The PDK used here is IHP SG13G2 with a modified .lib file: the timing, capacitance and power values were changed, while the .lef, .gds and wire RC files are unchanged. All results below are for the modified .lib, and differ from what the original PDK gives.

<file path="src/rtl/watch_pkg.sv">
// -----------------------------------------------------------------------------
// watch_pkg
// Shared definitions for the watch alarm slice: alarm state encodings, the BCD
// digit type used for time/alarm digits, default timing parameters and the
// counter widths used by the alarm controller.
// No ports (package).
// -----------------------------------------------------------------------------
package watch_pkg;

    // Alarm controller states; the encoding is visible on state_out, so the
    // values are fixed rather than left to the tool.
    typedef enum logic [1:0] {
        ST_OFF     = 2'd0,
        ST_ARMED   = 2'd1,
        ST_RINGING = 2'd2,
        ST_SNOOZE  = 2'd3
    } alarm_state_t;

    // One BCD digit of a time value.
    typedef logic [3:0] bcd_digit_t;

    // Default ring length, snooze delay and snooze limit.
    localparam int RING_SEC_DEF   = 60;
    localparam int SNOOZE_SEC_DEF = 300;
    localparam int MAX_SNOOZE_DEF = 3;

    // Counter widths sized for the largest legal parameter values
    // (RING_SEC up to 64, SNOOZE_SEC up to 512, MAX_SNOOZE up to 3).
    localparam int RING_CNT_W   = 6;
    localparam int SNZ_CNT_W    = 9;
    localparam int SNOOZE_CNT_W = 2;

endpackage

</file>
<file path="src/rtl/alarm_ctrl_if.sv">
// -----------------------------------------------------------------------------
// alarm_ctrl_if
// Bundles the alarm controller's functional signals.
//   tick_1hz    : one-cycle pulse per second
//   alarm_on    : alarm enable level
//   stop_btn    : one-cycle debounced stop pulse
//   snooze_btn  : one-cycle debounced snooze pulse
//   hh_t..mm_u  : current time, BCD (hours tens/units, minutes tens/units)
//   ah_t..am_u  : alarm time, BCD
//   buzzer      : registered beep drive
//   ringing     : high in RINGING
//   snoozing    : high in SNOOZE
//   state_out   : current state encoding
// Modports: master drives the inputs and observes the outputs; slave is the
// controller side.
// -----------------------------------------------------------------------------
interface alarm_ctrl_if;
    import watch_pkg::*;

    logic       tick_1hz;
    logic       alarm_on;
    logic       stop_btn;
    logic       snooze_btn;
    bcd_digit_t hh_t;
    bcd_digit_t hh_u;
    bcd_digit_t mm_t;
    bcd_digit_t mm_u;
    bcd_digit_t ah_t;
    bcd_digit_t ah_u;
    bcd_digit_t am_t;
    bcd_digit_t am_u;
    logic       buzzer;
    logic       ringing;
    logic       snoozing;
    logic [1:0] state_out;

    modport master (
        output tick_1hz, alarm_on, stop_btn, snooze_btn,
        output hh_t, hh_u, mm_t, mm_u,
        output ah_t, ah_u, am_t, am_u,
        input  buzzer, ringing, snoozing, state_out
    );

    modport slave (
        input  tick_1hz, alarm_on, stop_btn, snooze_btn,
        input  hh_t, hh_u, mm_t, mm_u,
        input  ah_t, ah_u, am_t, am_u,
        output buzzer, ringing, snoozing, state_out
    );

endinterface

</file>
<file path="src/rtl/alarm_match.sv">
// -----------------------------------------------------------------------------
// alarm_match
// Compares the current time with the alarm time digit by digit and produces a
// single-cycle pulse on the cycle where the two first become equal.
// Ports:
//   clk, rst          : clock, asynchronous active-high reset
//   hh_t_i..mm_u_i    : current time digits
//   ah_t_i..am_u_i    : alarm time digits
//   match_rise_o      : high for one cycle when the times start to match
// -----------------------------------------------------------------------------
module alarm_match
    import watch_pkg::*;
(
    input  logic       clk,
    input  logic       rst,
    input  bcd_digit_t hh_t_i,
    input  bcd_digit_t hh_u_i,
    input  bcd_digit_t mm_t_i,
    input  bcd_digit_t mm_u_i,
    input  bcd_digit_t ah_t_i,
    input  bcd_digit_t ah_u_i,
    input  bcd_digit_t am_t_i,
    input  bcd_digit_t am_u_i,
    output logic       match_rise_o
);

    logic match_d;
    logic match_q;

    // The times match when all four digits agree.
    assign match_d = (hh_t_i == ah_t_i) && (hh_u_i == ah_u_i) &&
                     (mm_t_i == am_t_i) && (mm_u_i == am_u_i);

    // Remember last cycle's match so that a match held for the whole minute
    // produces exactly one rising edge. Reset clears it, so a match that is
    // already present when reset releases shows up as a rise one cycle later;
    // the controller ignores that rise because it is still in OFF.
    always_ff @(posedge clk or posedge rst) begin
        if (rst) begin
            match_q <= 1'b0;
        end else begin
            match_q <= match_d;
        end
    end

    // Rising edge of the match condition.
    assign match_rise_o = match_d & ~match_q;

endmodule

</file>
<file path="src/rtl/alarm_ctrl.sv">
// -----------------------------------------------------------------------------
// alarm_ctrl
// Alarm clock controller: arms when enabled, rings when the current time
// reaches the alarm time, beeps the buzzer once per second for RING_SEC
// seconds, and optionally supports up to MAX_SNOOZE snoozes of SNOOZE_SEC
// seconds each.
// Parameters:
//   RING_SEC   : ring duration in seconds before auto-stop (2..64)
//   SNOOZE_SEC : snooze delay in seconds (2..512)
//   MAX_SNOOZE : maximum snoozes per alarm event (1..3)
// Ports:
//   clk, rst : clock, asynchronous active-high reset
//   bus      : alarm_ctrl_if.slave (inputs, time digits, status outputs)
// Configuration macro:
//   ALARM_SNOOZE_EN : when defined, the snooze button and SNOOZE state are
//                     built; otherwise snooze_btn is ignored, SNOOZE is never
//                     entered and snoozing is tied low.
// -----------------------------------------------------------------------------
module alarm_ctrl
    import watch_pkg::*;
#(
    parameter int RING_SEC   = RING_SEC_DEF,
    parameter int SNOOZE_SEC = SNOOZE_SEC_DEF,
    parameter int MAX_SNOOZE = MAX_SNOOZE_DEF
) (
    input  logic         clk,
    input  logic         rst,
    alarm_ctrl_if.slave  bus
);

    // Terminal counts expressed at counter width so comparisons stay exact.
    localparam logic [RING_CNT_W-1:0] RING_LAST = RING_CNT_W'(RING_SEC - 1);

    alarm_state_t          state_q;
    alarm_state_t          state_d;
    logic                  buzzer_q;
    logic                  buzzer_d;
    logic [RING_CNT_W-1:0] ring_cnt_q;
    logic [RING_CNT_W-1:0] ring_cnt_d;
    logic                  match_rise;

`ifdef ALARM_SNOOZE_EN
    localparam logic [SNZ_CNT_W-1:0]    SNZ_LAST   = SNZ_CNT_W'(SNOOZE_SEC - 1);
    localparam logic [SNOOZE_CNT_W-1:0] SNOOZE_LIM = SNOOZE_CNT_W'(MAX_SNOOZE);

    logic [SNZ_CNT_W-1:0]    snz_cnt_q;
    logic [SNZ_CNT_W-1:0]    snz_cnt_d;
    logic [SNOOZE_CNT_W-1:0] snooze_cnt_q;
    logic [SNOOZE_CNT_W-1:0] snooze_cnt_d;
`else
    // Snooze hardware is absent; the button and snooze parameters are
    // deliberately left without a consumer.
    logic unused_snooze;
    assign unused_snooze = bus.snooze_btn ^ (SNOOZE_SEC > MAX_SNOOZE);
`endif

    // Time comparison and rising-edge detection live in their own block.
    alarm_match u_match (
        .clk          (clk),
        .rst          (rst),
        .hh_t_i       (bus.hh_t),
        .hh_u_i       (bus.hh_u),
        .mm_t_i       (bus.mm_t),
        .mm_u_i       (bus.mm_u),
        .ah_t_i       (bus.ah_t),
        .ah_u_i       (bus.ah_u),
        .am_t_i       (bus.am_t),
        .am_u_i       (bus.am_u),
        .match_rise_o (match_rise)
    );

    // State register together with the buzzer and all counters. Reset is
    // asynchronous so a ring or snooze in progress is silenced immediately.
    always_ff @(posedge clk or posedge rst) begin
        if (rst) begin
            state_q      <= ST_OFF;
            buzzer_q     <= 1'b0;
            ring_cnt_q   <= '0;
`ifdef ALARM_SNOOZE_EN
            snz_cnt_q    <= '0;
            snooze_cnt_q <= '0;
`endif
        end else begin
            state_q      <= state_d;
            buzzer_q     <= buzzer_d;
            ring_cnt_q   <= ring_cnt_d;
`ifdef ALARM_SNOOZE_EN
            snz_cnt_q    <= snz_cnt_d;
            snooze_cnt_q <= snooze_cnt_d;
`endif
        end
    end

    // Next-state logic. Priority is fixed: a low alarm_on beats everything,
    // then stop, then snooze, then the per-second timeout. Every exit from a
    // state clears the counter that state owns, so no counter ever wraps.
    // snooze_cnt survives the SNOOZE <-> RINGING loop because it counts
    // snoozes for the whole alarm event; it is cleared on return to ARMED.
    always_comb begin
        state_d      = state_q;
        buzzer_d     = buzzer_q;
        ring_cnt_d   = ring_cnt_q;
`ifdef ALARM_SNOOZE_EN
        snz_cnt_d    = snz_cnt_q;
        snooze_cnt_d = snooze_cnt_q;
`endif

        if (!bus.alarm_on) begin
            state_d      = ST_OFF;
            buzzer_d     = 1'b0;
            ring_cnt_d   = '0;
`ifdef ALARM_SNOOZE_EN
            snz_cnt_d    = '0;
            snooze_cnt_d = '0;
`endif
        end else begin
            case (state_q)
                // A match edge seen while still OFF is intentionally dropped.
                ST_OFF: begin
                    state_d = ST_ARMED;
                end

                ST_ARMED: begin
                    if (match_rise) begin
                        state_d      = ST_RINGING;
                        buzzer_d     = 1'b1;
                        ring_cnt_d   = '0;
`ifdef ALARM_SNOOZE_EN
                        snz_cnt_d    = '0;
                        snooze_cnt_d = '0;
`endif
                    end
                end

                ST_RINGING: begin
                    if (bus.stop_btn) begin
                        state_d      = ST_ARMED;
                        buzzer_d     = 1'b0;
                        ring_cnt_d   = '0;
`ifdef ALARM_SNOOZE_EN
                        snooze_cnt_d = '0;
                    end else if (bus.snooze_btn && (snooze_cnt_q < SNOOZE_LIM)) begin
                        state_d      = ST_SNOOZE;
                        buzzer_d     = 1'b0;
                        ring_cnt_d   = '0;
                        snz_cnt_d    = '0;
                        snooze_cnt_d = snooze_cnt_q + 1'b1;
`endif
                    end else if (bus.tick_1hz) begin
                        if (ring_cnt_q == RING_LAST) begin
                            state_d      = ST_ARMED;
                            buzzer_d     = 1'b0;
                            ring_cnt_d   = '0;
`ifdef ALARM_SNOOZE_EN
                            snooze_cnt_d = '0;
`endif
                        end else begin
                            buzzer_d   = ~buzzer_q;
                            ring_cnt_d = ring_cnt_q + 1'b1;
                        end
                    end
                end

                ST_SNOOZE: begin
`ifdef ALARM_SNOOZE_EN
                    if (bus.stop_btn) begin
                        state_d      = ST_ARMED;
                        buzzer_d     = 1'b0;
                        snz_cnt_d    = '0;
                        snooze_cnt_d = '0;
                    end else if (bus.tick_1hz) begin
                        if (snz_cnt_q == SNZ_LAST) begin
                            state_d    = ST_RINGING;
                            buzzer_d   = 1'b1;
                            ring_cnt_d = '0;
                            snz_cnt_d  = '0;
                        end else begin
                            snz_cnt_d = snz_cnt_q + 1'b1;
                        end
                    end
`else
                    // Unreachable without snooze support; recover quietly.
                    state_d  = ST_ARMED;
                    buzzer_d = 1'b0;
`endif
                end

                default: begin
                    state_d  = ST_OFF;
                    buzzer_d = 1'b0;
                end
            endcase
        end
    end

    // Status outputs decoded straight from the registered state, so they are
    // glitch-free and line up with the registered buzzer.
    always_comb begin
        bus.buzzer    = buzzer_q;
        bus.ringing   = (state_q == ST_RINGING);
`ifdef ALARM_SNOOZE_EN
        bus.snoozing  = (state_q == ST_SNOOZE);
`else
        bus.snoozing  = 1'b0;
`endif
        bus.state_out = state_q;
    end

endmodule

</file>
<file path="src/flat_wrapper.sv">
// flat-port wrapper written by rule: the top's interface ports become plain ports
module alarm_ctrl_flat import watch_pkg::*;
#(
    parameter int RING_SEC   = RING_SEC_DEF,
    parameter int SNOOZE_SEC = SNOOZE_SEC_DEF,
    parameter int MAX_SNOOZE = MAX_SNOOZE_DEF
)
  (clk, rst, bus_tick_1hz, bus_alarm_on, bus_stop_btn, bus_snooze_btn, bus_hh_t, bus_hh_u, bus_mm_t, bus_mm_u, bus_ah_t, bus_ah_u, bus_am_t, bus_am_u, bus_buzzer, bus_ringing, bus_snoozing, bus_state_out);
  alarm_ctrl_if bus_i ();
  input  logic clk;
  input  logic rst;
  input wire logic [$bits(bus_i.tick_1hz)-1:0] bus_tick_1hz;
  input wire logic [$bits(bus_i.alarm_on)-1:0] bus_alarm_on;
  input wire logic [$bits(bus_i.stop_btn)-1:0] bus_stop_btn;
  input wire logic [$bits(bus_i.snooze_btn)-1:0] bus_snooze_btn;
  input wire logic [$bits(bus_i.hh_t)-1:0] bus_hh_t;
  input wire logic [$bits(bus_i.hh_u)-1:0] bus_hh_u;
  input wire logic [$bits(bus_i.mm_t)-1:0] bus_mm_t;
  input wire logic [$bits(bus_i.mm_u)-1:0] bus_mm_u;
  input wire logic [$bits(bus_i.ah_t)-1:0] bus_ah_t;
  input wire logic [$bits(bus_i.ah_u)-1:0] bus_ah_u;
  input wire logic [$bits(bus_i.am_t)-1:0] bus_am_t;
  input wire logic [$bits(bus_i.am_u)-1:0] bus_am_u;
  output wire logic [$bits(bus_i.buzzer)-1:0] bus_buzzer;
  output wire logic [$bits(bus_i.ringing)-1:0] bus_ringing;
  output wire logic [$bits(bus_i.snoozing)-1:0] bus_snoozing;
  output wire logic [$bits(bus_i.state_out)-1:0] bus_state_out;
  assign bus_i.tick_1hz = bus_tick_1hz;
  assign bus_i.alarm_on = bus_alarm_on;
  assign bus_i.stop_btn = bus_stop_btn;
  assign bus_i.snooze_btn = bus_snooze_btn;
  assign bus_i.hh_t = bus_hh_t;
  assign bus_i.hh_u = bus_hh_u;
  assign bus_i.mm_t = bus_mm_t;
  assign bus_i.mm_u = bus_mm_u;
  assign bus_i.ah_t = bus_ah_t;
  assign bus_i.ah_u = bus_ah_u;
  assign bus_i.am_t = bus_am_t;
  assign bus_i.am_u = bus_am_u;
  assign bus_buzzer = bus_i.buzzer;
  assign bus_ringing = bus_i.ringing;
  assign bus_snoozing = bus_i.snoozing;
  assign bus_state_out = bus_i.state_out;
  alarm_ctrl #(.RING_SEC(RING_SEC), .SNOOZE_SEC(SNOOZE_SEC), .MAX_SNOOZE(MAX_SNOOZE)) u_core (.clk(clk), .rst(rst), .bus(bus_i));
endmodule
</file>
<file path="config.mk">
export PLATFORM = ihp-sg13g2
export DESIGN_NAME = alarm_ctrl_flat
export DESIGN_NICKNAME = d
export VERILOG_FILES = /design/src/rtl/watch_pkg.sv /design/src/rtl/alarm_ctrl_if.sv /design/src/rtl/alarm_match.sv /design/src/rtl/alarm_ctrl.sv /design/src/flat_wrapper.sv
export SDC_FILE = /design/constraint.sdc
export NUM_CORES = 1
export LEC_CHECK = 0
export ABC_AREA = 1
export BUFFER_PORTS_ARGS = -buffer_cell sg13g2_buf_4
export CORE_AREA = 18 18 81 84
export CTS_CLUSTER_DIAMETER = 200
export DETAILED_ROUTE_END_ITERATION = 6
export DIE_AREA = 0 0 99 102
export GPL_TIMING_DRIVEN = 0
export HOLD_SLACK_MARGIN = 0.1
export LIB_FILES = /design/modified/sg13g2_stdcell_typ_1p20V_25C.lib
export PLACE_DENSITY = 0.83
export SKIP_LAST_GASP = 1
export SLEW_MARGIN = 10
export SYNTH_ARGS = -nofsm -noshare
export SYNTH_HDL_FRONTEND = slang
export SYNTH_SLANG_ARGS = --single-unit
</file>
<file path="constraint.sdc">
create_clock -name clk -period 1.4 [get_ports clk]
set_clock_uncertainty 0.15 [all_clocks]
set_input_delay 0 -clock clk [delete_from_list [all_inputs] [get_ports clk]]
set_output_delay 0 -clock clk [all_outputs]
set_load 0.01 [all_outputs]
</file>
<file path="ihp-sg13g2_excerpts/config.mk">
# From ihp-sg13g2/config.mk (excerpt)
# The design's config.mk overrides what is set with ?=.
export DONT_USE_CELLS += \
sg13g2_lgcp_1 \
sg13g2_sighold \
sg13g2_slgcp_1 \
sg13g2_dfrbp_2
export IO_PLACER_V ?= Metal2
export IO_PLACER_H ?= Metal3
export MIN_ROUTING_LAYER    ?= Metal2
export MAX_ROUTING_LAYER    ?= Metal5
</file>
<file path="ihp-sg13g2_excerpts/tech.lef">
# From ihp-sg13g2/lef/sg13g2_tech.lef (excerpt)
LAYER Metal1
  TYPE ROUTING ;
  DIRECTION HORIZONTAL ;
  PITCH 0.42 ;
  WIDTH 0.16 ;
END Metal1
LAYER Metal2
  TYPE ROUTING ;
  DIRECTION VERTICAL ;
  PITCH 0.48 ;
  WIDTH 0.20 ;
END Metal2
LAYER Metal3
  TYPE ROUTING ;
  DIRECTION HORIZONTAL ;
  PITCH 0.42 ;
  WIDTH 0.20 ;
END Metal3
LAYER Metal4
  TYPE ROUTING ;
  DIRECTION VERTICAL ;
  PITCH 0.48 ;
  WIDTH 0.20 ;
END Metal4
LAYER Metal5
  TYPE ROUTING ;
  DIRECTION HORIZONTAL ;
  PITCH 0.42 ;
  WIDTH 0.20 ;
END Metal5
# From ihp-sg13g2/lef/sg13g2_stdcell.lef (excerpt)
SITE CoreSite
  CLASS CORE ;
  SIZE 0.48 BY 3.78 ;
END CoreSite
</file>
<file path="ihp-sg13g2_excerpts/setRC.tcl">
# From ihp-sg13g2/setRC.tcl (excerpt)
# kohm/um and pF/um, for estimates until the routed wires are extracted.
set_layer_rc -layer Metal2 -resistance 2.53519E-03 -capacitance 1.69121E-04
set_layer_rc -layer Metal3 -resistance 1.54329E-03 -capacitance 1.82832E-04
set_layer_rc -layer Metal4 -resistance 6.31424E-04 -capacitance 1.66454E-04
set_layer_rc -layer Metal5 -resistance 6.84051E-04 -capacitance 8.57431E-05
set_wire_rc -signal -resistance 2.07259E-03 -capacitance 1.73072E-04
set_wire_rc -clock -resistance 2.48603E-03 -capacitance 1.44812E-04
</file>
<file path="ihp-sg13g2_excerpts/modified/cells.lib">
/* Modified .lib (not the original IHP SG13G2 values) */
/* An excerpt, not the whole library; the values are the modified ones that the flow read. It holds,
   for a selection of cell families, the type with the most instances after synthesis (run 1). It
   also covers part of the worst setup path after layout (run 1). Some of that path's arcs have
   their delay table, with only the index points near the path's slews and loads. The other tables
   are samples, cut to their first index points. Other cells, attributes and tables are omitted. */
/* /design/modified/sg13g2_stdcell_typ_1p20V_25C.lib (modified) */
library (sg13g2_stdcell_typ_1p20V_25C) {
  delay_model : table_lookup;
  capacitive_load_unit (1,pf);
  leakage_power_unit : "1pW";
  time_unit : "1ns";
  voltage_unit : "1V";
  nom_voltage : 1.2;
  power_lut_template (POWER_7x7ds1) {
    variable_1 : input_transition_time;
    variable_2 : total_output_net_capacitance;
  }
  lu_table_template (TIMING_DELAY_7x7ds1) {
    variable_1 : input_net_transition;
    variable_2 : total_output_net_capacitance;
  }
  power_lut_template (passive_POWER_7x1ds1) {
    variable_1 : input_transition_time;
  }
  cell (sg13g2_a21oi_1) {
    area : 9.072;
    cell_leakage_power : 75.5548;
    pin (Y) {
      direction : "output";
      function : "!((A1*A2)+B1)";
      timing () {
        related_pin : "A1";
        timing_sense : negative_unate;
        timing_type : combinational;
        cell_rise (TIMING_DELAY_7x7ds1) {
          index_1 ("0.0186, 0.0966, 0.174");
          index_2 ("0.001, 0.0234, 0.039");
          values ( \
            "0.0666125, 0.253758, 0.381605", \
            "0.10316, 0.29985, 0.428299", \
            "0.123166, 0.338602, 0.468685" \
          );
        }
      }
    }
    pin (A1) {
      direction : "input";
      capacitance : 0.00328517;
    }
    pin (A2) {
      direction : "input";
      capacitance : 0.00332394;
    }
    pin (B1) {
      direction : "input";
      capacitance : 0.00313734;
    }
  }
  cell (sg13g2_and2_1) {
    area : 9.072;
    cell_leakage_power : 107.336;
    pin (X) {
      direction : "output";
      function : "(A*B)";
      timing () {
        related_pin : "A";
        timing_sense : positive_unate;
        timing_type : combinational;
        cell_rise (TIMING_DELAY_7x7ds1) {
          index_1 ("0.0186, 0.0966");
          index_2 ("0.001, 0.0234");
          values ( \
            "0.052375, 0.106715", \
            "0.0778049, 0.132914" \
          );
        }
      }
    }
    pin (A) {
      direction : "input";
      capacitance : 0.00340703;
    }
    pin (B) {
      direction : "input";
      capacitance : 0.0033984;
    }
  }
  cell (sg13g2_buf_1) {
    area : 7.2576;
    cell_leakage_power : 73.9124;
    pin (X) {
      direction : "output";
      function : "A";
    }
    pin (A) {
      direction : "input";
      capacitance : 0.00328192;
    }
  }
  cell (sg13g2_buf_4) {
    area : 14.5152;
    pin (X) {
      direction : "output";
      function : "A";
      timing () {
        related_pin : "A";
        timing_sense : positive_unate;
        timing_type : combinational;
        cell_fall (TIMING_DELAY_7x7ds1) {
          index_1 ("0.0186, 0.0966");
          index_2 ("0.001, 0.0936, 0.156");
          values ( \
            "0.0493312, 0.10005, 0.128027", \
            "0.0788776, 0.130393, 0.158494" \
          );
        }
      }
    }
    pin (A) {
      direction : "input";
      capacitance : 0.00536812;
    }
  }
  cell (sg13g2_dfrbpq_1) {
    area : 48.9888;
    cell_leakage_power : 342.046;
    pin (Q) {
      direction : "output";
      function : "IQ";
      timing () {
        related_pin : "CLK";
        timing_sense : non_unate;
        timing_type : rising_edge;
        cell_rise (TIMING_DELAY_7x7ds1) {
          index_1 ("0.0186, 0.0966");
          index_2 ("0.001, 0.0234");
          values ( \
            "0.117234, 0.166167", \
            "0.145412, 0.194776" \
          );
        }
      }
    }
    pin (CLK) {
      direction : "input";
      capacitance : 0.00299125;
      internal_power () {
        rise_power (passive_POWER_7x1ds1) {
          index_1 ("0.0186, 0.0966, 0.174");
          values ( \
            "0.0125934, 0.012153, 0.0121831" \
          );
        }
      }
    }
    pin (D) {
      direction : "input";
      capacitance : 0.00153319;
    }
    pin (RESET_B) {
      direction : "input";
      capacitance : 0.00549359;
    }
    ff (IQ,IQN) {
      clear : "RESET_B'";
      clocked_on : "CLK";
      next_state : "D";
    }
  }
  cell (sg13g2_inv_1) {
    area : 5.4432;
    cell_leakage_power : 45.3623;
    pin (Y) {
      direction : "output";
      function : "!(A)";
      timing () {
        related_pin : "A";
        timing_sense : negative_unate;
        timing_type : combinational;
        cell_rise (TIMING_DELAY_7x7ds1) {
          index_1 ("0.0186, 0.0966, 0.174");
          index_2 ("0.001, 0.0234, 0.039");
          values ( \
            "0.0187139, 0.0772562, 0.116605", \
            "0.0362484, 0.115915, 0.156831", \
            "0.045008, 0.146537, 0.192226" \
          );
        }
      }
      internal_power () {
        related_pin : "A";
        rise_power (POWER_7x7ds1) {
          index_1 ("0.0186, 0.0966");
          index_2 ("0.001, 0.0234, 0.039");
          values ( \
            "0.00136653, 0.00175728, 0.0017519", \
            "0.00136613, 0.00153977, 0.00160876" \
          );
        }
      }
    }
    pin (A) {
      direction : "input";
      capacitance : 0.00387106;
    }
  }
  cell (sg13g2_nand2_1) {
    area : 7.2576;
    cell_leakage_power : 54.4346;
    pin (Y) {
      direction : "output";
      function : "!(A*B)";
      internal_power () {
        related_pin : "B";
        rise_power (POWER_7x7ds1) {
          index_1 ("0.0186, 0.0966, 0.174");
          index_2 ("0.001, 0.0234, 0.039");
          values ( \
            "0.00278132, 0.00299168, 0.00295649", \
            "0.0025638, 0.00279759, 0.002805", \
            "0.00272968, 0.00270966, 0.00276257" \
          );
        }
      }
    }
    pin (A) {
      direction : "input";
      capacitance : 0.00343426;
    }
    pin (B) {
      direction : "input";
      capacitance : 0.00354396;
    }
  }
  cell (sg13g2_nand2_2) {
    area : 10.8864;
    pin (Y) {
      direction : "output";
      function : "!(A*B)";
      timing () {
        related_pin : "A";
        timing_sense : negative_unate;
        timing_type : combinational;
        cell_rise (TIMING_DELAY_7x7ds1) {
          index_1 ("0.0186, 0.0966");
          index_2 ("0.001, 0.0468");
          values ( \
            "0.0202404, 0.0858262", \
            "0.0385822, 0.128058" \
          );
        }
      }
    }
    pin (A) {
      direction : "input";
      capacitance : 0.00665403;
    }
    pin (B) {
      direction : "input";
      capacitance : 0.00679862;
    }
  }
  cell (sg13g2_nor2_1) {
    area : 7.2576;
    cell_leakage_power : 57.2172;
    pin (Y) {
      direction : "output";
      function : "!(A+B)";
    }
    pin (A) {
      direction : "input";
      capacitance : 0.00453061;
    }
    pin (B) {
      direction : "input";
      capacitance : 0.0043494;
    }
  }
  cell (sg13g2_nor2_2) {
    area : 10.8864;
    pin (Y) {
      direction : "output";
      function : "!(A+B)";
      timing () {
        related_pin : "B";
        timing_sense : negative_unate;
        timing_type : combinational;
        cell_rise (TIMING_DELAY_7x7ds1) {
          index_1 ("0.0186, 0.0966");
          index_2 ("0.001, 0.0234, 0.039");
          values ( \
            "0.0388261, 0.124146, 0.181219", \
            "0.0644811, 0.166552, 0.224906" \
          );
        }
      }
    }
    pin (A) {
      direction : "input";
      capacitance : 0.00864695;
    }
    pin (B) {
      direction : "input";
      capacitance : 0.00835044;
    }
  }
  cell (sg13g2_o21ai_1) {
    area : 9.072;
    cell_leakage_power : 131.706;
    pin (Y) {
      direction : "output";
      function : "!((A1+A2)*B1)";
      timing () {
        related_pin : "A1";
        timing_sense : negative_unate;
        timing_type : combinational;
        cell_rise (TIMING_DELAY_7x7ds1) {
          index_1 ("0.0186, 0.0966");
          index_2 ("0.001, 0.0234, 0.039");
          values ( \
            "0.0688467, 0.230336, 0.340914", \
            "0.0982087, 0.263713, 0.374582" \
          );
        }
      }
    }
    pin (A1) {
      direction : "input";
      capacitance : 0.00509104;
    }
    pin (A2) {
      direction : "input";
      capacitance : 0.00504431;
    }
    pin (B1) {
      direction : "input";
      capacitance : 0.00484654;
    }
  }
  cell (sg13g2_or2_1) {
    area : 9.072;
    cell_leakage_power : 170.045;
    pin (X) {
      direction : "output";
      function : "(A+B)";
      timing () {
        related_pin : "A";
        timing_sense : positive_unate;
        timing_type : combinational;
        cell_fall (TIMING_DELAY_7x7ds1) {
          index_1 ("0.0186, 0.0966");
          index_2 ("0.001, 0.0234, 0.039");
          values ( \
            "0.0862373, 0.14636, 0.179866", \
            "0.113542, 0.174429, 0.207965" \
          );
        }
      }
    }
    pin (A) {
      direction : "input";
      capacitance : 0.00283906;
    }
    pin (B) {
      direction : "input";
      capacitance : 0.00264169;
    }
  }
  cell (sg13g2_tielo) {
    area : 7.2576;
    cell_leakage_power : 78.6733;
    pin (L_LO) {
      direction : "output";
      function : "0";
    }
  }
  cell (sg13g2_xnor2_1) {
    area : 14.5152;
    cell_leakage_power : 175.29;
    pin (Y) {
      direction : "output";
      function : "!(A^B)";
      timing () {
        related_pin : "A";
        timing_sense : non_unate;
        timing_type : combinational;
        cell_rise (TIMING_DELAY_7x7ds1) {
          index_1 ("0.0186, 0.0966");
          index_2 ("0.001, 0.0234");
          values ( \
            "0.069083, 0.236747", \
            "0.104061, 0.2776" \
          );
        }
      }
    }
    pin (A) {
      direction : "input";
      capacitance : 0.00770185;
    }
    pin (B) {
      direction : "input";
      capacitance : 0.00697098;
    }
  }
}
</file>
The following results are with the modified .lib, not the original.
* The excerpt's cells in the synthesized netlist (run 1)
** Cells by type
- nand2_1 :: count 62, total area 450.0 µm²
- inv_1 :: count 24, total area 130.6 µm²
- and2_1 :: count 14, total area 127.0 µm²
- dfrbpq_1 :: count 10, total area 489.9 µm²
- or2_1 :: count 8, total area 72.6 µm²
- nor2_1 :: count 5, total area 36.3 µm²
- nand2_2 :: count 3, total area 32.7 µm²
- xnor2_1 :: count 2, total area 29.0 µm²
- nor2_2 :: count 2, total area 21.8 µm²
- a21oi_1 :: count 2, total area 18.1 µm²
- buf_1 :: count 2, total area 14.5 µm²
- o21ai_1 :: count 1, total area 9.1 µm²
- tielo :: count 1, total area 7.3 µm²
- other types (10) :: count 26, total area 264.9 µm²
- total :: count 162, total area 1703.7 µm²

* Slew, load and delay along the final worst setup path (run 1)
Loads are pin plus wire capacitance. Wire resistance can move a delay away from a plain table lookup.
** Launch
- Path type :: input-to-reg
- Arrival at the input port :: 0.0000 ns
** Arcs
- dlygate4sd3_1 :: arc A to X, edges fall to fall, wire delay to the input 0.0000 ns, slew at the input 0.0001 ns, fanout 1, output load 0.0060 pF, arc delay 0.2891 ns
- buf_4 :: arc A to X, edges fall to fall, wire delay to the input 0.0000 ns, slew at the input 0.0355 ns, fanout 2, output load 0.0069 pF, arc delay 0.0590 ns
- or2_1 :: arc A to X, edges fall to fall, wire delay to the input 0.0000 ns, slew at the input 0.0167 ns, fanout 1, output load 0.0041 pF, arc delay 0.0940 ns
- nand2_1 :: arc A to Y, edges fall to rise, wire delay to the input 0.0000 ns, slew at the input 0.0283 ns, fanout 1, output load 0.0044 pF, arc delay 0.0352 ns
- nand2_1 :: arc A to Y, edges rise to fall, wire delay to the input 0.0000 ns, slew at the input 0.0331 ns, fanout 1, output load 0.0087 pF, arc delay 0.0670 ns
- nor2_2 :: arc B to Y, edges fall to rise, wire delay to the input 0.0000 ns, slew at the input 0.0604 ns, fanout 1, output load 0.0040 pF, arc delay 0.0650 ns
- and2_1 :: arc A to X, edges rise to rise, wire delay to the input 0.0000 ns, slew at the input 0.0521 ns, fanout 2, output load 0.0075 pF, arc delay 0.0792 ns
- nand3_1 :: arc B to Y, edges rise to fall, wire delay to the input 0.0000 ns, slew at the input 0.0341 ns, fanout 1, output load 0.0081 pF, arc delay 0.1011 ns
- nand2_2 :: arc A to Y, edges fall to rise, wire delay to the input 0.0001 ns, slew at the input 0.0894 ns, fanout 3, output load 0.0133 pF, arc delay 0.0603 ns
- buf_2 :: arc A to X, edges rise to rise, wire delay to the input 0.0000 ns, slew at the input 0.0482 ns, fanout 3, output load 0.0165 pF, arc delay 0.0743 ns
- buf_4 :: arc A to X, edges rise to rise, wire delay to the input 0.0001 ns, slew at the input 0.0352 ns, fanout 8, output load 0.0404 pF, arc delay 0.0882 ns
- nand4_1 :: arc A to Y, edges rise to fall, wire delay to the input 0.0004 ns, slew at the input 0.0437 ns, fanout 1, output load 0.0055 pF, arc delay 0.1012 ns
- nand2_1 :: arc B to Y, edges fall to rise, wire delay to the input 0.0001 ns, slew at the input 0.1264 ns, fanout 1, output load 0.0029 pF, arc delay 0.0644 ns
** At the end point
- Arrival :: 1.1790 ns
- Required time :: 1.2920 ns
- Setup slack :: 0.1131 ns

The following results are with the modified .lib, not the original.
==> results of run 1 <==
-- layout by cell type, fill, tap and decap left out, types with 3 or more instances in the layout --
master	instances
dfrbpq_1	9
nand3_1	6
dlygate4sd3_1	8
buf_2	5
inv_1	24
or2_1	8
nand2_2	3
nand4_1	10
nor2_1	5
and2_1	14
buf_1	7
nand2_1	62
buf_4	41
-- worst min path at each step --
| stage | slack (ps) | from | depth (start not counted) | to |
|---|---|---|---|---|
| 2_1_floorplan | -10 | u_core.bus.buzzer$_DFFE_PP0P_ | 0 | bus_buzzer |
| 3_3_place_gp | 50 | u_core.bus.buzzer$_DFFE_PP0P_ | 1 | bus_buzzer |
| 3_5_place_dp | 50 | rst | 2 | u_core.ring_cnt_q[4]$_DFFE_PP0P_ |
| 4_1_cts | 110 | u_core.ring_cnt_q[1]$_DFFE_PP0P_ | 2 | u_core.ring_cnt_q[1]$_DFFE_PP0P_ |
| 5_1_grt | 140 | u_core.ring_cnt_q[1]$_DFFE_PP0P_ | 2 | u_core.ring_cnt_q[1]$_DFFE_PP0P_ |
| 6_report | 110 | u_core.ring_cnt_q[1]$_DFFE_PP0P_ | 2 | u_core.ring_cnt_q[1]$_DFFE_PP0P_ |
-- cell families after synthesis --
logic type / after synthesis / share of synthesized area [%]
buffers and inverters: 28 / 9.69
XOR/XNOR: 2 / 1.70
other: 1 / 0.426
flip-flops: 10 / 28.8
AO/OA/AOI/OAI: 4 / 2.34
AND/OR/NAND/NOR: 117 / 57.1
-- metal layers --
layer	vias up	GRT usage, %
Metal2	403	13.4
Metal1	619	-
Metal4	0	0.235
Metal5	-	0
Metal3	20	7.69
-- tightest hold or removal path: stages, from the launching register on --
cell and delay [ps]:
dfrbpq_1 150, nand2_1 40, nand2_1 40
-- flip-flops by register name (all words and copies together) (netlist names) --
register and count:
u_core.bus.buzzer 1, u_core.bus.state_out 2, u_core.ring_cnt_q 6, u_core.u_match.match_q 1
-- cell usage after synthesis --
cell | instances | area (um2)
nor3_1 | 2 | 18.1
nor4_1 | 1 | 10.9
or2_1 | 8 | 72.6
nand3_1 | 6 | 54.4
buf_1 | 2 | 14.5
nor2b_1 | 1 | 9.07
nand2_1 | 62 | 450
nor2_2 | 2 | 21.8
and2_1 | 14 | 127
nand2_2 | 3 | 32.7
nor2_1 | 5 | 36.3
inv_1 | 24 | 131
xnor2_1 | 2 | 29.0
o21ai_1 | 1 | 9.07
tielo | 1 | 7.26
a21o_1 | 1 | 12.7
nand4_1 | 10 | 109
inv_4 | 1 | 10.9
dfrbpq_1 | 10 | 490
buf_2 | 1 | 9.07
a21oi_1 | 2 | 18.1
and3_1 | 1 | 12.7
nand2b_1 | 2 | 18.1
-- where the power goes --
part           switching [W]  internal (W)
clock network      0.0000651     0.0000476
logic               0.000194      0.000227
registers          0.0000467      0.000511
-- area by class of cell --
class	count	area [um2]	area share, %
Clock buffer	3	27.2	1.09
Timing Repair Buffer	55	771	30.8
Inverter	25	142	5.64
Multi-Input combinational cell	123	1050	41.7
Buffer	3	23.6	0.941
Tie cell	1	7.26	0.289
Sequential cell	10	492	19.6
-- per-stage QoR --
step	utilization (%)	setup WS [ps]
2_1_floorplan	-	181
3_3_place_gp	57.0	33.5
3_5_place_dp	57.5	29.7
4_1_cts	61.4	13.1
5_1_grt	62.5	8.71
6_report	62.5	113
-- timing repair --
| item | 4_1_cts | 5_1_grt |
|---|---|---|
| hold buffers | 8 | 0 |
| endpoints found under the setup margin | 0 | 8 |
| hold endpoints to repair | 8 | 0 |
| resized for setup | 0 | 4 |
| setup buffers | 0 | 4 |
==> flow_summary.toml, run 1 <==
[setup_path]
timing.rr.start = "u_core.ring_cnt_q[0]$_DFFE_PP0P_"
cp_data_arrival_time_ps = 1180
cp_max_fo = 8
critPathKind = "primary input to flop"
critPathSlowestCell = "dlygate4sd3_1"
cp_top_family = "simple AND/OR/NAND/NOR gates"
r2r_slack_ps = 120
rr_endpoint = "u_core.ring_cnt_q[5]$_DFFE_PP0P_"
critical_path.cell_chain = "dlygate4sd3_1 > buf_4 > or2_1 > nand2_1 > nand2_1 > nor2_2 > and2_1 > nand3_1 > nand2_2 > buf_2 > buf_4 > nand4_1 > nand2_1"
crit_start = "bus_hh_t[3]"
worst-path-buf-inv = 4
cp_common_cell = "nand2_1"
critical_path_required_ps = 1290
path_depth = 13
cp-start-kind = "primary input"
slowest_delay_ps = 290
critPathCapture = "u_core.ring_cnt_q[5]$_DFFE_PP0P_"
reg2reg_depth = 8
cp-end-kind = "flop"

[logic_synthesis]
synth_cells = 162
ys_seq_area_share_pct = 28.8
synth-seq-cells = 10
ys_warn_count = 1
synth_area_mm2 = 0.00170
ys_types = 23
syn_nets = 200
avgSynthCellArea_um2 = 10.5

[clocking]
cts_buffer_depth = 2
path_clk_slew_ps = 50
htree_levels = 1
clockRootBuffer = "buf_2"
numCtsBuffers = 3
numClockSinks = 10
clk_latency_ps = 130
cts_tree = "done"

[sta]
fin_crit_sh_pct = 91.9
tightest_slew_ps = 373
hold_violations = 0
tns_ps = 0
rsz0062_at_grt = "no"
slew-limit-headroom_pct = 85.1
fanout_violations = 0
drv_slew = 0
whs_ps = 109
fin_crit_ps = 1290
max_freq_mhz = 777
setup_viol = 0

[place]
port_buffers = 40
gp_congestion = 0.512
dp_cells = 205
placed_area_mm2 = 0.00231
dpl.hpwl_mm = 2.92

[min_path]
hold_path_class = "flop to flop"

[cells_and_area]
syn_to_final_growth_pct = 47.2
diodes = 0
fin_cells = 220
fin_nets = 260
fillers = 230
drive_gt1_share_pct = 24.5
postLayoutCellArea_mm2 = 0.00251

[route]
wl_per_cell_um = 16.3
final_antenna_net_count = 0
dr_wl_metal3_mm = 1.37
drtIter0Drc = 44
avgViaCountPerCell = 4.74
vias = 1042
dr.pass1.iters = 4
metal2_length_mm = 2.10
wl_metal4_um = 111
drc = 0
highest_layer = "Metal4"
totalWireLength_mm = 3.58

[global_routing]
overflow = 0
grt_usage_pct = 5.17
grt_max_degree = 9
grt_pass1_vias = 1108
antenna_found_initial = 0
grt_pass1_wl_mm = 6.06

[die]
num_rows = 17
n_tap_cell = 0
die_h_um = 102
coreArea_mm2 = 0.00401
io_pins = 43
design.die.area_mm2 = 0.0101
start_util_pct = 42.5
fp.dieW_um = 99

[power_and_ir_drop]
peakVddDrop_uv = 4100
total_power_w = 0.00109
p_leak_nw = 121
power_density_mw_per_mm2 = 435

[run_status]
status = "finished, final reports clean"

[flow_run]
cap_violations = 0
Note: power is estimated with default switching activity, not from simulation.
==> run 2, diff against run 1 <==
- CORE_AREA: 18 18 81 84 -> 22 22 85 88
- DIE_AREA: 0 0 99 102 -> 0 0 107 110
The following results are with the modified .lib, not the original.
==> run 2 against run 1 <==
  * Via count grew 1.6%
  * Sequential power barely moved
  * Fmax decreased by 0.27%
  * Die area is 17% higher
  * Clock-buffer cell count unchanged
  * Critical endpoint is now u_core.ring_cnt_q[1]$_DFFE_PP0P_
  * Highest routed layer is now Metal5
==> flow_summary.toml, run 2 (synthesis gave the netlist of run 1 again) <==
[global_routing]
grt_pass1_vias = 1036
grt_usage_pct = 4.82
grt_max_degree = 9
metal3_usage_pct = 6.66
grt_pass1_wl_mm = 6.11
grt_util_metal4_pct = 0
antenna_found_initial = 0
metal2_usage_pct = 13.4
grt-busiest-layer = "Metal2"
overflow = 0

[die]
coreArea_mm2 = 0.00404
fp.dieW_um = 107
n_tap_cell = 0
start_util_pct = 42.2
num_rows = 17
io_pins = 43
die_h_um = 110
design.die.area_mm2 = 0.0118

[min_path]
hold_path_class = "flop to flop"

[sta]
fin_crit_sh_pct = 92.2
hold_violations = 0
fin_crit_ps = 1290
tns_ps = 0
tightest_slew_ps = 369
slew-limit-headroom_pct = 85.3
drv_slew = 0
rsz0062_at_grt = "no"
fanout_violations = 0
setup_viol = 0
max_freq_mhz = 775

[power_and_ir_drop]
pwr-share-comb_pct = 38.2
power_density_mw_per_mm2 = 438
switching_share_pct = 28.2
p_leak_nw = 123
peakVddDrop_uv = 7150
switchingPower_w = 0.000307
seqPwrFrac_pct = 51.4
p_int_w = 0.000780
p_clk_share_pct = 10.4

[setup_path]
cp_max_fo = 8
cp-start-kind = "primary input"
critPathKind = "primary input to flop"
cp_data_arrival_time_ps = 1180
critical_path_required_ps = 1290
cp-end-kind = "flop"

[flow_run]
cap_violations = 0

[route]
dr.pass1.iters = 4
final_antenna_net_count = 0
vias = 1059
wl_per_cell_um = 17.8
totalWireLength_mm = 3.86
drtIter0Drc = 52
drc = 0
avgViaCountPerCell = 4.88

[clocking]
cts_tree = "done"
numClockSinks = 10
clockRootBuffer = "buf_2"
htree_levels = 1
cts_buffer_depth = 2
path_clk_slew_ps = 50
clk_latency_ps = 130
numCtsBuffers = 3

[place]
port_buffers = 40
dpl.hpwl_mm = 3.11
gp_congestion = 0.532

[cells_and_area]
fin_nets = 257
final_common_cell = "nand2_1"
syn_to_final_growth_pct = 45.8
fin_util_pct = 61.5
drive_gt1_share_pct = 25.8
final_cell_mix = "61 x nand2_1, 41 x buf_4, 24 x inv_1, 14 x and2_1, 10 x nand4_1"
regMostFlops = "u_core.ring_cnt_q"
largest_reg_flops = 6
diodes = 0

[run_status]
status = "finished, final reports clean"
==> run 2: repair_timing <==
| item | 4_1_cts | 5_1_grt |
|---|---|---|
| endpoints found under the hold margin | 9 | 0 |
| setup endpoints to repair | 0 | 8 |
| setup buffers | 0 | 2 |
| hold buffers | 7 | 0 |
| resized for setup | 0 | 6 |
==> run 2: worst paths after layout <==
path,start,end,slack [ps],cells after the start
min in group asynchronous,rst,u_core.ring_cnt_q[4]$_DFFE_PP0P_,210,3
worst min register to register,u_core.ring_cnt_q[1]$_DFFE_PP0P_,u_core.ring_cnt_q[1]$_DFFE_PP0P_,100,2
worst max-delay path,bus_mm_u[1],u_core.ring_cnt_q[1]$_DFFE_PP0P_,110,13
max in group asynchronous,rst,u_core.bus.state_out[0]$_DFFE_PP0P_,650,4
worst max register to register,u_core.ring_cnt_q[0]$_DFFE_PP0P_,u_core.ring_cnt_q[5]$_DFFE_PP0P_,130,7
worst min-delay path,u_core.ring_cnt_q[1]$_DFFE_PP0P_,u_core.ring_cnt_q[1]$_DFFE_PP0P_,100,2
==> run 2: final cells by class <==
class                      instances  area (um2)
fill                             250        1560
timing repair buffer              52         740
tie                                1        7.26
inverter                          25         142
sequential                        10         492
multi-input combinational        123        1050
buffer                             3        23.6
clock buffer                       3        27.2
==> run 2: power by group through the flow <==
stage	Sequential [W]	Combinational, W	Clock, W
2_1_floorplan	0.000558	0.000203	0
3_3_place_gp	0.000562	0.000370	0
3_5_place_dp	0.000561	0.000378	0
4_1_cts	0.000554	0.000392	0.000115
5_1_grt	0.000562	0.000446	0.000124
6_report	0.000558	0.000416	0.000113
==> run 2: metrics by stage <==
stage / setup slack, ps / cells / cell area [um2] / hold slack (ps) / power [W]
CTS: 5.26 / 215 / 2450 / 102 / 0.00106
finish: 110 / 217 / 2480 / 104 / 0.00109
global route: 15.4 / 217 / 2480 / 117 / 0.00113
detailed placement: 22.2 / 205 / 2310 / 48.7 / 0.000939
global placement: 16.9 / 202 / 2280 / 58.5 / 0.000932
floorplan: 181 / 162 / 1700 / -9.99 / 0.000761
==> run 2: critical path: stages <==
cell           delay, ps
dlygate4sd3_1        290
buf_4                 60
nand2b_1              70
nand2_1               40
and2_1                60
and2_1                60
and2_1                80
nand3_1              100
nand2_2               70
buf_2                 80
buf_4                 90
nand4_1              100
nand2_1               60
==> run 2: layer usage <==
layer / up-vias / wire (um)
Metal3: 20 / 1500
Metal5: - / 1
Metal2: 424 / 2270
Metal1: 613 / -
Metal4: 2 / 95
==> run 3, diff against run 2 <==
- clock period: 1.4 -> 1.6 ns (I/O delays scaled with it)
The following results are with the modified .lib, not the original.
==> run 3 against run 2 <==
  * Die area unchanged
  * Cell area down 0.80%
  * Wire length down 2.1%
  * Clock power down 13%
  * Flip-flop and latch count unchanged
  * Critical endpoint is now u_core.bus.buzzer$_DFFE_PP0P_
  * Worst setup slack worse by 5.5 ps
  * Register-to-register slack worse by 30 ps
  * Combinational power down 16%
==> flow_summary.toml, run 3 (synthesis gave the netlist of run 1 again) <==
[run_status]
status = "finished, final reports clean"

[power_and_ir_drop]
power_density_mw_per_mm2 = 378
peakVddDrop_uv = 5890
p_leak_nw = 126

[place]
dpl.hpwl_mm = 3.11
gp_congestion = 0.532
placed_area_mm2 = 0.00231
dp_cells = 205
port_buffers = 40

[clocking]
clockRootBuffer = "buf_2"
numCtsBuffers = 3
numClockSinks = 10
path_clk_slew_ps = 50
cts_buffer_depth = 2
cts_tree = "done"
clk_latency_ps = 130
htree_levels = 1
cts_setup_buffers = 0

[route]
vias = 1030
final_antenna_net_count = 0
drc = 0
avgViaCountPerCell = 4.77
totalWireLength_mm = 3.78
drtIter0Drc = 51
wl_per_cell_um = 17.5
dr.pass1.iters = 4

[cells_and_area]
final_cell_mix = "62 x nand2_1, 40 x buf_4, 24 x inv_1, 14 x and2_1"
fin_cells = 216
fin_nets = 256
largest_reg_flops = 6
postLayoutCellArea_mm2 = 0.00246
final_common_cell = "nand2_1"
diodes = 0
syn_to_final_growth_pct = 44.6
drive_gt1_share_pct = 23.1
regMostFlops = "u_core.ring_cnt_q"

[die]
io_pins = 43
design.die.area_mm2 = 0.0118
fp.dieW_um = 107
n_tap_cell = 0
start_util_pct = 42.2
coreArea_mm2 = 0.00404
num_rows = 17
die_h_um = 110

[global_routing]
grt_pass1_wl_mm = 6.13
antenna_found_initial = 0
overflow = 0
grt_pass1_vias = 1045
grt_max_degree = 9
grt_usage_pct = 4.84

[setup_path]
critical_path_required_ps = 1500
cp-end-kind = "flop"
rr_endpoint = "u_core.bus.buzzer$_DFFE_PP0P_"
reg2reg_depth = 9
cp_max_fo = 4
critPathKind = "flop to flop"
timing.rr.start = "u_core.ring_cnt_q[0]$_DFFE_PP0P_"
r2r_slack_ps = 100
cp_data_arrival_time_ps = 1390
cp-start-kind = "flop"

[flow_run]
cap_violations = 0

[sta]
setup_viol = 0
slew-limit-headroom_pct = 85.1
tightest_slew_ps = 374
rsz0062_at_grt = "no"
tns_ps = 0
fanout_violations = 0
drv_slew = 0
fin_crit_ps = 1500
fin_crit_sh_pct = 93.5
max_freq_mhz = 669
hold_violations = 0

[min_path]
hold_depth = 2
holdCritStartpoint = "u_core.ring_cnt_q[1]$_DFFE_PP0P_"
holdPathEnd = "u_core.ring_cnt_q[1]$_DFFE_PP0P_"
hold_path_class = "flop to flop"
-- run 3: where the power goes --
part	internal, W	total (W)	switching [W]
registers	0.000445	0.000485	0.0000405
clock network	0.0000417	0.0000983	0.0000565
logic	0.000186	0.000349	0.000163
total	0.000672	0.000932	0.000260
-- run 3: how the worst max path moves through the flow --
stage               cells after the start                          endpoint  slack (ps)                                start
floorplan                               8  u_core.ring_cnt_q[2]$_DFFE_PP0P_         380  u_core.bus.state_out[1]$_DFFE_PP0P_
global placement                        7  u_core.ring_cnt_q[3]$_DFFE_PP0P_         220  u_core.bus.state_out[1]$_DFFE_PP0P_
detailed placement                      7  u_core.ring_cnt_q[3]$_DFFE_PP0P_         220  u_core.bus.state_out[1]$_DFFE_PP0P_
CTS                                     9     u_core.bus.buzzer$_DFFE_PP0P_         130     u_core.ring_cnt_q[0]$_DFFE_PP0P_
global route                            9     u_core.bus.buzzer$_DFFE_PP0P_           9     u_core.ring_cnt_q[0]$_DFFE_PP0P_
finish                                  9     u_core.bus.buzzer$_DFFE_PP0P_         100     u_core.ring_cnt_q[0]$_DFFE_PP0P_
-- run 3: metal layers --
layer	wire length, um	track usage [%]	vias to the layer above
Metal5	0	0	-
Metal3	1490	6.72	12
Metal4	65	0	0
Metal1	-	-	611
Metal2	2230	13.4	407
-- run 3: stage by stage --
step / hold WS, ps / utilization [%] / setup slack, ps / total power [W]
after global placement: 58.5 / 56.5 / 217 / 0.000816
after detailed placement: 48.7 / 57.1 / 222 / 0.000822
after floorplan: -9.99 / - / 381 / 0.000666
final: 107 / 61.0 / 104 / 0.000932
after CTS: 110 / 61.0 / 127 / 0.000935
after global routing: 129 / 61.0 / 8.52 / 0.000976
-- run 3: area by class of cell --
type,count,area [um2]
Inverter,25,142
Buffer,3,23.6
Tie cell,1,7.26
Timing Repair Buffer,51,733
Sequential cell,10,490
Multi-Input combinational cell,123,1040
Fill cell,246,1580
Clock buffer,3,27.2
-- run 3: critical path, stage by stage, from the launching register on --
cell and delay, ps:
dfrbpq_1 170, nand2_1 130, nor2_1 170, nand4_1 210, nand2_1 70, nand2_1 50
and2_1 60, dlygate4sd3_1 300, nand4_1 50, nand2_1 50
-- run 3: repair_timing --
| action | in CTS | in global routing |
|---|---|---|
| hold endpoints to repair | 9 | 0 |
| hold buffers | 8 | 0 |
| gates resized for setup | 0 | 0 |
